<file path="src/rtl/tdm_pkg.sv">
// Shared types and sizes for the 4-slot TDM receive path.
// Slot geometry, lock state encoding and miss-counter width.
package tdm_pkg;

  localparam int NUM_SLOTS = 4;
  localparam int SLOT_W    = 2;
  localparam int MISS_W    = 3;

  typedef enum logic {
    HUNT = 1'b0,
    LOCK = 1'b1
  } state_t;

endpackage

</file>
<file path="src/rtl/tdm_slot_ctrl.sv">
// Slot sequencing and hunt/lock alignment for the TDM demux.
// Produces per-slot write enables, frame completion and error pulses.
module tdm_slot_ctrl
  import tdm_pkg::*;
#(
  parameter int MISS_MAX = 2
) (
  input  logic                 clk,
  input  logic                 rst,
  input  logic                 din_valid,
  input  logic                 sync,
  output logic [SLOT_W-1:0]    sel,
  output logic                 locked,
  output logic [NUM_SLOTS-1:0] we,
  output logic                 frame_done,
  output logic                 drop,
  output logic                 sync_err
);

  localparam logic [MISS_W-1:0] MMAX = MISS_W'(MISS_MAX);

  state_t            state, state_n;
  logic [SLOT_W-1:0] sel_n;
  logic [MISS_W-1:0] miss, miss_n, miss_inc;
  logic              err_n;

  assign miss_inc = miss + 3'd1;
  assign locked   = (state == LOCK);

  // State, slot index, miss count and registered error pulse
  always_ff @(posedge clk) begin
    if (rst) begin
      state    <= HUNT;
      sel      <= '0;
      miss     <= '0;
      sync_err <= 1'b0;
    end else begin
      state    <= state_n;
      sel      <= sel_n;
      miss     <= miss_n;
      sync_err <= err_n;
    end
  end

  // Next-state decode of each valid beat
  always_comb begin
    state_n    = state;
    sel_n      = sel;
    miss_n     = miss;
    we         = '0;
    frame_done = 1'b0;
    drop       = 1'b0;
    err_n      = 1'b0;
    if (din_valid) begin
      if (state == HUNT) begin
        if (sync) begin
          we[0]   = 1'b1;
          sel_n   = 2'd1;
          miss_n  = '0;
          state_n = LOCK;
        end
      end else begin
        unique case (1'b1)
          (sel != 2'd0) && sync: begin
            err_n  = 1'b1;
            drop   = 1'b1;
            we[0]  = 1'b1;
            sel_n  = 2'd1;
            miss_n = '0;
          end
          (sel == 2'd0) && sync: begin
            we[0]  = 1'b1;
            sel_n  = 2'd1;
            miss_n = '0;
          end
          (sel == 2'd0) && !sync: begin
            if (miss_inc >= MMAX) begin
              state_n = HUNT;
              sel_n   = 2'd0;
              miss_n  = '0;
              err_n   = 1'b1;
              drop    = 1'b1;
            end else begin
              miss_n = miss_inc;
              we[0]  = 1'b1;
              sel_n  = 2'd1;
            end
          end
          default: begin
            we[sel]    = 1'b1;
            sel_n      = sel + 2'd1;
            frame_done = (sel == 2'd3);
          end
        endcase
      end
    end
  end

endmodule

</file>
<file path="src/rtl/tdm_demux_4_to_1.sv">
// Receive end of a 4-slot TDM link.
// Collects slots into shadows and presents whole frames with a strobe.
module tdm_demux_4_to_1
  import tdm_pkg::*;
#(
  parameter int WIDTH    = 1,
  parameter int MISS_MAX = 2
) (
  input  logic             clk,
  input  logic             rst,
  input  logic [WIDTH-1:0] din,
  input  logic             din_valid,
  input  logic             sync,
  output logic [WIDTH-1:0] o0,
  output logic [WIDTH-1:0] o1,
  output logic [WIDTH-1:0] o2,
  output logic [WIDTH-1:0] o3,
  output logic [1:0]       sel,
  output logic             frame_valid,
  output logic             locked,
  output logic             sync_err
);

  logic [NUM_SLOTS-1:0] we;
  logic                 frame_done;
  logic                 drop;
  logic [WIDTH-1:0]     sh0, sh1, sh2;

  tdm_slot_ctrl #(
    .MISS_MAX(MISS_MAX)
  ) u_ctrl (
    .clk       (clk),
    .rst       (rst),
    .din_valid (din_valid),
    .sync      (sync),
    .sel       (sel),
    .locked    (locked),
    .we        (we),
    .frame_done(frame_done),
    .drop      (drop),
    .sync_err  (sync_err)
  );

  // Shadow capture of slots 0..2; a dropped frame clears its tail
  always_ff @(posedge clk) begin
    if (rst) begin
      sh0 <= '0;
      sh1 <= '0;
      sh2 <= '0;
    end else begin
      if (we[0]) sh0 <= din;
      if (drop) begin
        sh1 <= '0;
        sh2 <= '0;
      end else begin
        if (we[1]) sh1 <= din;
        if (we[2]) sh2 <= din;
      end
    end
  end

  // Frame commit: slot 3 goes straight to o3 with the shadows
  always_ff @(posedge clk) begin
    if (rst) begin
      o0          <= '0;
      o1          <= '0;
      o2          <= '0;
      o3          <= '0;
      frame_valid <= 1'b0;
    end else begin
      frame_valid <= frame_done;
      if (frame_done) begin
        o0 <= sh0;
        o1 <= sh1;
        o2 <= sh2;
      end
      if (we[3]) o3 <= din;
    end
  end

endmodule
</file>
<file path="config.mk">
export PLATFORM = ihp-sg13g2
export DESIGN_NAME = tdm_demux_4_to_1
export DESIGN_NICKNAME = d
export VERILOG_FILES = /design/src/rtl/tdm_pkg.sv /design/src/rtl/tdm_slot_ctrl.sv /design/src/rtl/tdm_demux_4_to_1.sv
export SDC_FILE = /design/constraint.sdc
export NUM_CORES = 1
export LEC_CHECK = 0
export ABC_AREA = 1
export BUFFER_PORTS_ARGS = -buffer_cell sg13g2_buf_2
export CAP_MARGIN = 20
export CORE_AREA = 18 18 81 84
export DETAILED_ROUTE_END_ITERATION = 8
export DIE_AREA = 0 0 99 102
export SYNTH_ARGS = -nofsm -noshare
export SYNTH_HDL_FRONTEND = slang
export SYNTH_SLANG_ARGS = --single-unit
</file>
<file path="constraint.sdc">
create_clock -name clk -period 1.1 [get_ports clk]
set_clock_uncertainty 0.15 [all_clocks]
set_input_delay 0 -clock clk [delete_from_list [all_inputs] [get_ports clk]]
set_output_delay 0 -clock clk [all_outputs]
set_load 0.1 [all_outputs]
</file>
## Word-level counts from Yosys, hierarchy flattened

Cells that the tools add are included.

- $add $sub $neg: 2
- Order comparisons: 3
- Eq/ne operators: 2
- Mux-type cells: 26
- Reduce and logical (&&, ||, !) cells: 13

Operators by type and width:

| kind | number |
|---|---|
| 3-bit 2-to-1 mux | 5 |
| 1-bit 2-to-1 mux | 13 |
| 3-bit one-hot mux with 2 select lines | 1 |
| 1-bit logical AND | 4 |
| 2-bit 2-to-1 mux | 2 |
| 4-bit 2-to-1 mux | 1 |
| 1-bit one-hot mux with 2 select lines | 2 |
| 2-bit one-hot mux with 2 select lines | 1 |
| 2-bit nonzero test | 2 |
| 2-bit OR reduction | 2 |
| 3-bit by 1-bit adder with 3-bit output, second input constant | 1 |
| 3-bit by 2-bit >= comparator with 1-bit output, second input constant | 1 |
| 2-bit by 3-bit < comparator with 1-bit output, second input constant | 1 |
| 3-bit inequality test, second input constant | 1 |
| 3-bit AND reduction | 1 |
| 3-bit OR reduction | 1 |
| 2-bit by 1-bit adder with 2-bit output, second input constant | 1 |
| 1-bit demux with 2-bit select | 1 |
| 2-bit equality test, second input constant | 1 |
| 2-bit by 1-bit >= comparator with 1-bit output, second input constant | 1 |
| 2-bit logical NOT | 1 |
| 2-bit AND reduction | 1 |
| 1-bit logical NOT | 1 |

- Bits in registers: 15
- Input port bits: 5
- Output and inout port bits: 9
- Word-level logic and storage cells: 58

## Depth between registers and ports, before layout

Gate-level depths: netlist (run 1).

- Depth in word-level cells: 7
- Depth in mapped cells: 7
- Mapped depth without buffers: 7

## Modules after synthesis

From an unflattened synthesis (run 1), not the netlist that was laid out.

- Cell total of the unflattened synthesis: 100
- Area, all modules: 1324.5 um2

Modules (own cells, without submodules):

| module | times used | cells an instance | area each (um2) | sequential area each (um2) |
|---|---|---|---|---|
| tdm_demux_4_to_1 | 1 | 53 | 725.8 | 391.9 |
| tdm_slot_ctrl | 1 | 47 | 598.8 | 244.9 |

## Worst setup path before layout (run 1)

OpenSTA, ideal clock, no wires.

- Kind: reg-to-reg
- Start: register u_ctrl.sel[1]
- End: register sh2
- Library setup time: 0.122 ns
- Arrival: 0.957 ns
- Data required time: 0.828 ns
- Setup slack: -0.129 ns
- Cell stages (with the launch flop): 5
- Buffers on the path: 0
- Period minus slack after synthesis: 1.229 ns
- Path through: dfrbpq_1 > inv_2 > nor3_2 > nand3_1 > a21oi_2

- Longest elaborated chain between the ends: 7
- Elaborated cells between the ends (all ways): 18
- Classes of those cells: order compare (2); mux (8); reduce/logical (8)

RTL lines:

| item | RTL line | text |
|---|---|---|
| from (decl) | tdm_slot_ctrl.sv:12 | `output logic [SLOT_W-1:0] sel,` |
| from (signal assigned) | tdm_slot_ctrl.sv:39 | `sel <= sel_n;` |
| 2-bit by 3-bit < comparator with 1-bit output (not written as such) or 2-bit by 1-bit >= comparator with 1-bit output (tied branches) | tdm_slot_ctrl.sv:90 | `we[sel] = 1'b1;` |
| 1-bit logical AND (not written as such) | tdm_slot_ctrl.sv:90 |  |
| 1-bit 2-to-1 mux (not written as such) | tdm_slot_ctrl.sv:90 |  |
| 1-bit demux with 2-bit select | tdm_slot_ctrl.sv:90 |  |
| 3-bit 2-to-1 mux | tdm_slot_ctrl.sv:63 | `unique case (1'b1)` |
| 3-bit 2-to-1 mux | tdm_slot_ctrl.sv:55 | `if (state == HUNT) begin` |
| 4-bit 2-to-1 mux | tdm_slot_ctrl.sv:54 | `if (din_valid) begin` |
| to (signal assigned) | tdm_demux_4_to_1.sv:57 | `if (we[2]) sh2 <= din;` |
| to (decl) | tdm_demux_4_to_1.sv:27 | `logic [WIDTH-1:0] sh0, sh1, sh2;` |

Several ways; a longest one is shown, not always the timed one.
A chain may end at the register's enable or synchronous reset.

## Worst setup path in the final report (run 1)

- Start: input sync
- End: register o0

- Longest elaborated chain between the ends: 6
- Elaborated cells between the ends (all ways): 8
- Classes of those cells: mux (3); reduce/logical (5)

RTL lines:

| item | RTL line | text |
|---|---|---|
| from (decl) | tdm_demux_4_to_1.sv:13 | `input logic sync,` |
| 1-bit logical NOT | tdm_slot_ctrl.sv:76 | `(sel == 2'd0) && !sync: begin` |
| 1-bit logical AND | tdm_slot_ctrl.sv:76 |  |
| 3-bit OR reduction (no source line) * | - |  |
| 1-bit 2-to-1 mux * | tdm_slot_ctrl.sv:63 |  |
| 1-bit 2-to-1 mux * | tdm_slot_ctrl.sv:55 |  |
| 1-bit 2-to-1 mux * | tdm_slot_ctrl.sv:54 |  |
| to (signal assigned) | tdm_demux_4_to_1.sv:65 | `o0 <= '0;` |
| to (signal assigned) | tdm_demux_4_to_1.sv:73 | `o0 <= sh0;` |
| to (decl) | tdm_demux_4_to_1.sv:14 | `output logic [WIDTH-1:0] o0,` |

Mark *: on every way between the ends. The rest lies on a longest branch, timed or not.

==> flow_metrics.py, run 1 <==
metrics = {
    "logic_synthesis": {
        "synth_top_area_share_pct": 47.3,
        "yosysMostFrequentCell": "dfrbpq_1",
        "ys_ff_latch": 13,
        "synth.avg_cell_area_sq_um": 15.3,
        "synth_common_cells": "dfrbpq_1, nand2_2, nor2_1",
        "netlist_area_sq_um": 1350,
        "synth_flop_cell": "dfrbpq_1",
        "yosysSeqAreaShare_pct": 47.3,
        "yosys-top-cells-area": "dfrbpq_1, nand2_2, nor2_2, nor2_1, nand2_1",
        "synth_largest_area_cell": "dfrbpq_1",
        "synthCells": 88,
        "yosysUniqueCellTypes": 18,
        "yosysWarnings": 1,
    },
    "floorplanning": {
        "fp.coreArea_sq_um": 4010,
        "die_h_um": 102,
        "die_area_sq_um": 10100,
        "nWellTaps": 0,
        "rows": 17,
        "num_io_pins": 14,
        "die_w_um": 99,
        "initial_core_util_pct": 33.6,
    },
    "min_path": {
        "holdPathStages": 3,
        "whs_endpoint": "u_ctrl.miss[0]",
        "min_from": "rst",
        "min_path_type": "in2reg",
    },
    "worst_setup_path": {
        "crit_buf_inv": 2,
        "endpoint_kind": "flop",
        "cpMostUsedCell": "nor2_2",
        "required_ns": 1.01,
        "cp-start-kind": "input port",
        "worstReg2RegEnd": "o0",
        "critical_path_class": "in2reg",
        "reg2reg_from": "u_ctrl.locked",
        "slowest_stage": "dlygate4sd3_1",
        "critPathTopFamily": "buffers and inverters",
        "cpPeakStageDelay_ns": 0.36,
        "crit_fanout": 5,
        "worst-endpoint-arrival_ns": 0.89,
        "worstRegToRegCells": 6,
        "reg2reg_slack_ns": 0.15,
        "timing.critical_path.cells": "dlygate4sd3_1 -> buf_2 -> nor2_2 -> nand2_2 -> nor3_2 -> nor2_1 -> nor2_2",
    },
    "route": {
        "vias": 587,
        "wirelength_mm": 2.19,
        "metal2_length_mm": 1.29,
        "first_iter_violations": 39,
        "dr_wl_metal3_um": 862,
        "dr_wl_metal4_um": 39,
        "dr.pass1.iters": 4,
        "drc": 0,
        "antenna_left": 0,
        "via_per_inst": 4.77,
        "wl_per_cell_um": 17.8,
    },
    "sta": {
        "drv_slew": 0,
        "slew_headroom_pct": 91.3,
        "setup_violations": 0,
        "setup_tns_ns": 0,
        "period_needed_ns": 0.987,
        "max_freq_mhz": 1010,
        "tightest_slew_ns": 0.219,
        "rsz0062_at_grt": "false",
        "hold_violations": 0,
        "timing.hold.ws_ns": 0.176,
        "post-route-period-util_pct": 89.8,
        "drv_fanout": 0,
    },
    "global_route": {
        "antenna_found_initial": 0,
        "grt_use_total_pct": 3.42,
        "grt_max_degree": 9,
        "overflow": 0,
        "grt_pass1_wl_mm": 3.75,
        "grt_pass1_vias": 649,
    },
    "clock_network": {
        "clk_latency_ns": 0.17,
        "numCtsBuffers": 3,
        "htree_levels": 1,
        "cts_tree": "built",
        "clockBufferDepth": 2,
        "path_clk_slew_ns": 0.08,
        "cts_root_buf": "buf_2",
        "cts.sinks": 13,
    },
    "final_layout": {
        "drive_gt1_share_pct": 39.8,
        "fin_nets": 129,
        "fill_cells": 277,
        "syn2layout_area_growth_pct": 22.8,
        "diodes": 0,
    },
    "pwr": {
        "worst_ir_drop_vdd_mv": 2.26,
        "power_per_cell_area_nw_per_um2": 568,
        "p_leak_nw": 149,
    },
    "placed_design": {
        "routabilityCongestion": 0.440,
        "port_buffers": 13,
        "dpl.hpwl_mm": 1.73,
    },
    "run": {
        "cap_violations": 0,
    },
    "outcome": {
        "status": "finished, final reports clean",
    },
}
==> routing by layer <==
metal / track usage (%) / share of wire (%) / vias to the layer above
Metal3: 4.61 / 39 / 5
Metal4: 0 / 1.8 / 0
Metal5: 0 / 0 / -
Metal1: - / - / 347
Metal2: 9.59 / 59 / 235
==> power by group <==
| part | internal [mW] | switching, mW |
|---|---|---|
| sequential | 0.650 | 0.0111 |
| combinational | 0.0364 | 0.0855 |
| clock | 0.0578 | 0.0991 |
==> cells by family after synthesis <==
group | synth area share (%)
AOI/OAI and AO/OA | 8.22
buffers and inverters | 7.68
DFF | 47.3
other | 0.539
and+or+nand+nor | 36.3
==> sequential cells by signal, indices dropped and copies added (netlist names) <==
register,count
o1,1
o3,1
frame_valid,1
u_ctrl.sync_err,1
u_ctrl.miss,1
sh1,1
u_ctrl.sel,2
u_ctrl.locked,1
sh0,1
sh2,1
o0,1
o2,1
==> cell usage in the layout (no fill, tap or decap), types with 3 or more instances in the layout <==
| cell | instances |
|---|---|
| a21oi_1 | 4 |
| nand2_2 | 12 |
| dfrbpq_1 | 10 |
| nor3_2 | 3 |
| buf_2 | 16 |
| dlygate4sd3_1 | 4 |
| inv_1 | 9 |
| nor2_1 | 10 |
| dfrbpq_2 | 3 |
| nand4_1 | 4 |
| nand2_1 | 8 |
| nor2_2 | 9 |
| o21ai_1 | 5 |
| buf_1 | 3 |
| tiehi | 13 |
==> worst min-delay path, stage by stage <==
cell,delay [ns]
dlygate4sd3_1,0.34
buf_2,0.10
a21oi_1,0.04
==> repair_timing <==
action	CTS	global route
hold buffers	4	0
endpoints found under the hold margin	8	0
setup buffers	0	0
resized for setup	0	0
==> worst max-delay path by stage <==
stage	start	to	cells after the start
after global routing	sync	o2	7
after CTS	sync	o0	7
after detailed placement	u_ctrl.locked	o2	6
final	sync	o0	7
after global placement	u_ctrl.locked	o3	6
after floorplan	u_ctrl.sel[0]	o0	5
==> cell type report <==
type                       count  area (sq um)  area share [%]
clock buffer                   3          27.2            1.65
clock inverter                 1          5.44           0.329
inverter                      12          79.8            4.83
multi-input combinational     61           599            36.2
sequential                    13           642            38.9
tie                           13          94.3            5.71
timing repair buffer          20           205            12.4
==> per-stage QoR <==
stage               instances  util, %  instance area (sq um)  setup WS, ns  power, mW
finish                    123     41.2                   1650         0.113      0.939
global route              123     41.2                   1650        0.0433      0.975
CTS                       123     41.2                   1650         0.112      0.949
detailed placement        115     38.8                   1550         0.179      0.789
global placement          115     38.8                   1550         0.207      0.787
floorplan                 100        -                   1440        0.0535      0.764
(Power assumes the default switching activity.)
==> inputs of run 2 (changes only) <==
--- a/config.mk
+++ b/config.mk
@@ -11,6 +11,7 @@
 export CORE_AREA = 18 18 81 84
 export DETAILED_ROUTE_END_ITERATION = 8
 export DIE_AREA = 0 0 99 102
+export SETUP_SLACK_MARGIN = 0.2
 export SYNTH_ARGS = -nofsm -noshare
 export SYNTH_HDL_FRONTEND = slang
 export SYNTH_SLANG_ARGS = --single-unit
==> constraint.sdc (replaced) <==
create_clock -name clk -period 0.8 [get_ports clk]
set_clock_uncertainty 0.15 [all_clocks]
set_input_delay 0 -clock clk [delete_from_list [all_inputs] [get_ports clk]]
set_output_delay 0 -clock clk [all_outputs]
set_load 0.1 [all_outputs]
==> flow_metrics.py, run 2 (synthesis results as in run 1) <==
metrics = {
    "outcome": {
        "status": "finished with violations",
        "failed_checks": "hold timing, setup timing",
    },
    "global_route": {
        "grt_use_total_pct": 3.67,
        "antenna_found_initial": 0,
        "grt_pass1_vias": 687,
        "grt_pass1_wl_mm": 3.97,
        "overflow": 0,
        "grt_max_degree": 9,
    },
    "clock_network": {
        "clockBufferDepth": 2,
        "cts_root_buf": "buf_2",
        "cts_tree": "built",
        "numCtsBuffers": 3,
        "path_clk_slew_ns": 0.08,
        "clk_latency_ns": 0.18,
        "htree_levels": 1,
        "cts.sinks": 13,
    },
    "worst_setup_path": {
        "cp-start-kind": "flop",
        "cpMostUsedCell": "nor2_2",
        "slowest_stage": "dfrbpq_2",
        "crit_buf_inv": 2,
        "critical_path_class": "reg2reg",
        "required_ns": 0.73,
        "cpPeakStageDelay_ns": 0.24,
        "timing.critical_path.cells": "inv_4 -> nor2_2 -> nand2_2 -> buf_1 -> nor2_2 -> nor2_1 -> a21oi_1 -> nor2_2",
        "critPathTopFamily": "simple AND/OR/NAND/NOR gates",
        "worst-endpoint-arrival_ns": 0.90,
        "endpoint_kind": "flop",
        "crit_fanout": 5,
    },
    "sta": {
        "layout_setup_ws_ns": -0.168,
        "tightest_slew_ns": 0.177,
        "slew_headroom_pct": 93.0,
        "rsz0062_at_grt": "true",
        "post-route-period-util_pct": 121,
        "timing.hold.ws_ns": -0.186,
        "hold_violations": 11,
        "period_needed_ns": 0.968,
        "setup_violations": 14,
        "setup_tns_ns": -1.72,
        "drv_slew": 0,
        "max_freq_mhz": 1030,
        "drv_fanout": 0,
    },
    "final_layout": {
        "layout_common_cells": "buf_1, nor2_2, nand2_2, tiehi, buf_2",
        "regArea_sq_um": 650,
        "fin_nets": 149,
        "final_cells": 143,
        "fill_cells": 233,
        "largest_reg_flops": 2,
        "drive_gt1_share_pct": 46.2,
        "top_register": "u_ctrl.sel",
        "syn2layout_area_growth_pct": 58.5,
        "multi_input_area_sq_um": 621,
        "mostFrequentLayoutCell": "buf_1",
        "diodes": 0,
    },
    "floorplanning": {
        "fp.coreArea_sq_um": 4010,
        "die_h_um": 102,
        "die_area_sq_um": 10100,
        "rows": 17,
        "nWellTaps": 0,
        "die_w_um": 99,
        "num_io_pins": 14,
        "initial_core_util_pct": 33.6,
    },
    "placed_design": {
        "dpl.hpwl_mm": 1.75,
        "dpl_worst_slack_ns": -0.139,
        "routabilityCongestion": 0.440,
        "port_buffers": 13,
        "dp_cells": 126,
    },
    "route": {
        "metal2_length_mm": 1.50,
        "drc": 0,
        "wl_per_cell_um": 17.5,
        "antenna_left": 0,
        "dr_wl_metal4_um": 38,
        "first_iter_violations": 70,
        "dr_wl_metal3_um": 958,
        "via_per_inst": 4.91,
        "dr.pass1.iters": 4,
        "vias": 702,
        "wirelength_mm": 2.50,
    },
    "min_path": {
        "min_path_type": "in2reg",
    },
    "run": {
        "cap_violations": 0,
    },
    "pwr": {
        "finalPower_mw": 1.38,
        "power_per_cell_area_nw_per_um2": 649,
        "p_leak_nw": 135,
        "worst_ir_drop_vdd_mv": 2.74,
    },
}
run 2: layout make-up:
class	count	area share, %
inverter	12	4.08
sequential	13	30.4
timing repair buffer	40	30.4
multi-input combinational	61	29.1
clock buffer	3	1.28
tie	13	4.42
clock inverter	1	0.255
run 2: power breakdown:
| part | switching [mW] | internal, mW | total, mW |
|---|---|---|---|
| sequential | 0.0177 | 0.895 | 0.912 |
| combinational | 0.139 | 0.116 | 0.255 |
| clock | 0.138 | 0.0794 | 0.217 |
| total | 0.294 | 1.09 | 1.38 |
run 2: path summary, 6_finish.rpt:
check        slack [ns]           from  cells after the start               to
max reg2reg       -0.17  u_ctrl.locked                      8              sh1
max               -0.17  u_ctrl.locked                      8              sh1
min               -0.19            rst                      2  u_ctrl.sync_err
min reg2reg        0.17            sh0                      2              sh0
run 2: per-layer routing:
metal / global-route usage (%) / vias to the layer above / share of wire (%)
Metal1: - / 385 / -
Metal2: 10.4 / 306 / 60
Metal3: 4.87 / 11 / 38
Metal4: 0 / 0 / 1.5
Metal5: 0 / - / 0
run 2: metrics by stage:
stage          util (%)  instance area [sq um]
3_3_place_gp       40.9                   1640
2_1_floorplan         -                   1440
6_report           53.2                   2130
3_5_place_dp       40.9                   1640
5_1_grt            53.2                   2130
4_1_cts            48.6                   1950
run 2: repair_timing:
item                                    CTS  global route
gates resized for setup                  30            14
endpoints found under the setup margin   22            22
hold endpoints to repair                 11            11
pin swaps                                 5             7
setup buffers                             6             7
cloned                                    0             0
==> inputs of run 3 (changes only) <==
--- a/config.mk
+++ b/config.mk
@@ -9,9 +9,11 @@
 export BUFFER_PORTS_ARGS = -buffer_cell sg13g2_buf_2
 export CAP_MARGIN = 20
 export CORE_AREA = 18 18 81 84
+export CTS_CLUSTER_DIAMETER = 80
 export DETAILED_ROUTE_END_ITERATION = 8
 export DIE_AREA = 0 0 99 102
 export SETUP_SLACK_MARGIN = 0.2
+export SKIP_LAST_GASP = 1
 export SYNTH_ARGS = -nofsm -noshare
 export SYNTH_HDL_FRONTEND = slang
 export SYNTH_SLANG_ARGS = --single-unit
==> constraint.sdc (replaced) <==
create_clock -name clk -period 1.2 [get_ports clk]
set_clock_uncertainty 0.15 [all_clocks]
set_input_delay 0 -clock clk [delete_from_list [all_inputs] [get_ports clk]]
set_output_delay 0 -clock clk [all_outputs]
set_load 0.1 [all_outputs]
==> flow_metrics.py, run 3 (synthesis results as in run 1) <==
metrics = {
    "final_layout": {
        "fill_cells": 248,
        "layout_common_cells": "buf_2, nor2_2, tiehi, nand2_2, dfrbpq_1",
        "syn2layout_area_growth_pct": 32.2,
        "regArea_sq_um": 642,
        "fin_nets": 138,
        "design_area_sq_um": 1780,
        "multi_input_area_sq_um": 617,
        "top_register": "u_ctrl.sel",
        "utilization_pct": 44.4,
        "drive_gt1_share_pct": 41.7,
        "largest_reg_flops": 2,
        "diodes": 0,
        "mostFrequentLayoutCell": "buf_2",
    },
    "clock_network": {
        "cts.sinks": 13,
        "clk_latency_ns": 0.19,
        "cts_root_buf": "buf_2",
        "numCtsBuffers": 3,
        "path_clk_slew_ns": 0.08,
        "clockBufferDepth": 2,
        "cts_tree": "built",
        "htree_levels": 1,
    },
    "worst_setup_path": {
        "required_ns": 1.12,
        "critical_path_class": "in2reg",
        "cp-start-kind": "input port",
        "crit_fanout": 5,
        "reg2reg_slack_ns": 0.24,
        "endpoint_kind": "flop",
        "worst-endpoint-arrival_ns": 0.90,
    },
    "floorplanning": {
        "die_w_um": 99,
        "rows": 17,
        "die_h_um": 102,
        "num_io_pins": 14,
        "fp.coreArea_sq_um": 4010,
        "nWellTaps": 0,
        "initial_core_util_pct": 33.6,
        "die_area_sq_um": 10100,
    },
    "placed_design": {
        "dpl-instance-area_sq_um": 1560,
        "port_buffers": 13,
        "dpl.hpwl_mm": 1.62,
        "routabilityCongestion": 0.439,
    },
    "route": {
        "dr.pass1.iters": 4,
        "wl_per_cell_um": 15.8,
        "first_iter_violations": 39,
        "drc": 0,
        "antenna_left": 0,
        "vias": 640,
        "via_per_inst": 4.85,
        "wirelength_mm": 2.08,
    },
    "global_route": {
        "overflow": 0,
        "grt_pass1_vias": 638,
        "grt_max_degree": 9,
        "antenna_found_initial": 0,
        "grt_pass1_wl_mm": 3.53,
        "grt_use_total_pct": 3.32,
    },
    "pwr": {
        "power_per_cell_area_nw_per_um2": 492,
        "p_leak_nw": 148,
        "power_switching_mw": 0.185,
        "swShare_pct": 21.2,
        "worst_ir_drop_vdd_mv": 2.28,
        "p_clk_share_pct": 16.9,
        "finalPower_mw": 0.875,
        "seqPwrFrac_pct": 69.3,
        "internal_power_mw": 0.690,
        "pwr-share-comb_pct": 13.8,
    },
    "sta": {
        "rsz0062_at_grt": "true",
        "drv_slew": 0,
        "post-route-period-util_pct": 81.2,
        "period_needed_ns": 0.974,
        "setup_tns_ns": 0,
        "setup_violations": 0,
        "hold_violations": 0,
        "drv_fanout": 0,
        "tightest_slew_ns": 0.216,
        "slew_headroom_pct": 91.4,
        "max_freq_mhz": 1030,
    },
    "outcome": {
        "status": "finished, final reports clean",
    },
    "min_path": {
        "min_path_type": "in2reg",
    },
    "run": {
        "cap_violations": 0,
    },
}
==> run 3: worst paths after layout <==
check / start / end / cells after the start
hold / removal: rst / u_ctrl.miss[0] / 3
setup reg to reg: u_ctrl.locked / o2 / 7
hold reg to reg: o3 / o3 / 2
setup / recovery: sync / o2 / 8
==> run 3: power groups by stage <==
stage          clock (mW)  sequential, mW  combinational (mW)
2_1_floorplan           0           0.645              0.0562
3_3_place_gp            0           0.619               0.103
3_5_place_dp            0           0.619               0.103
4_1_cts             0.155           0.605               0.117
5_1_grt             0.171           0.605               0.131
6_report            0.148           0.606               0.120
==> run 3: final cells by class <==
cell class / instances / area share [%]
timing repair buffer: 29 / 17.6
tie: 13 / 5.30
sequential: 13 / 36.1
clock buffer: 3 / 1.53
clock inverter: 1 / 0.306
multi-input combinational: 61 / 34.7
inverter: 12 / 4.49
==> run 3: critical path, stage by stage <==
cell and delay, ns:
buf_2 0.07, dlygate4sd3_1 0.39, nor2_2 0.07, nand2_2 0.08
nor3_2 0.10, buf_8 0.11, nor2_1 0.04, nor2_2 0.04
==> run 3: per-layer routing <==
layer   global-route usage (%)  wire [um]
Metal5                       0          0
Metal2                    9.26       1230
Metal4                       0         18
Metal3                    4.50        834
==> run 3: repair_timing <==
item,CTS,global route
gates resized for setup,0,4
hold buffers,7,0
hold endpoints to repair,8,0
setup buffers,0,6
setup endpoints to repair,0,7
==> run 3: per-stage QoR <==
step           hold slack [ns]  setup WS [ns]  instances
2_1_floorplan          -0.0973          0.158        100
3_3_place_gp          -0.00166          0.284        115
3_5_place_dp          -0.00275          0.267        115
4_1_cts                  0.150          0.220        126
5_1_grt                  0.155          0.169        132
6_report                 0.161          0.226        132
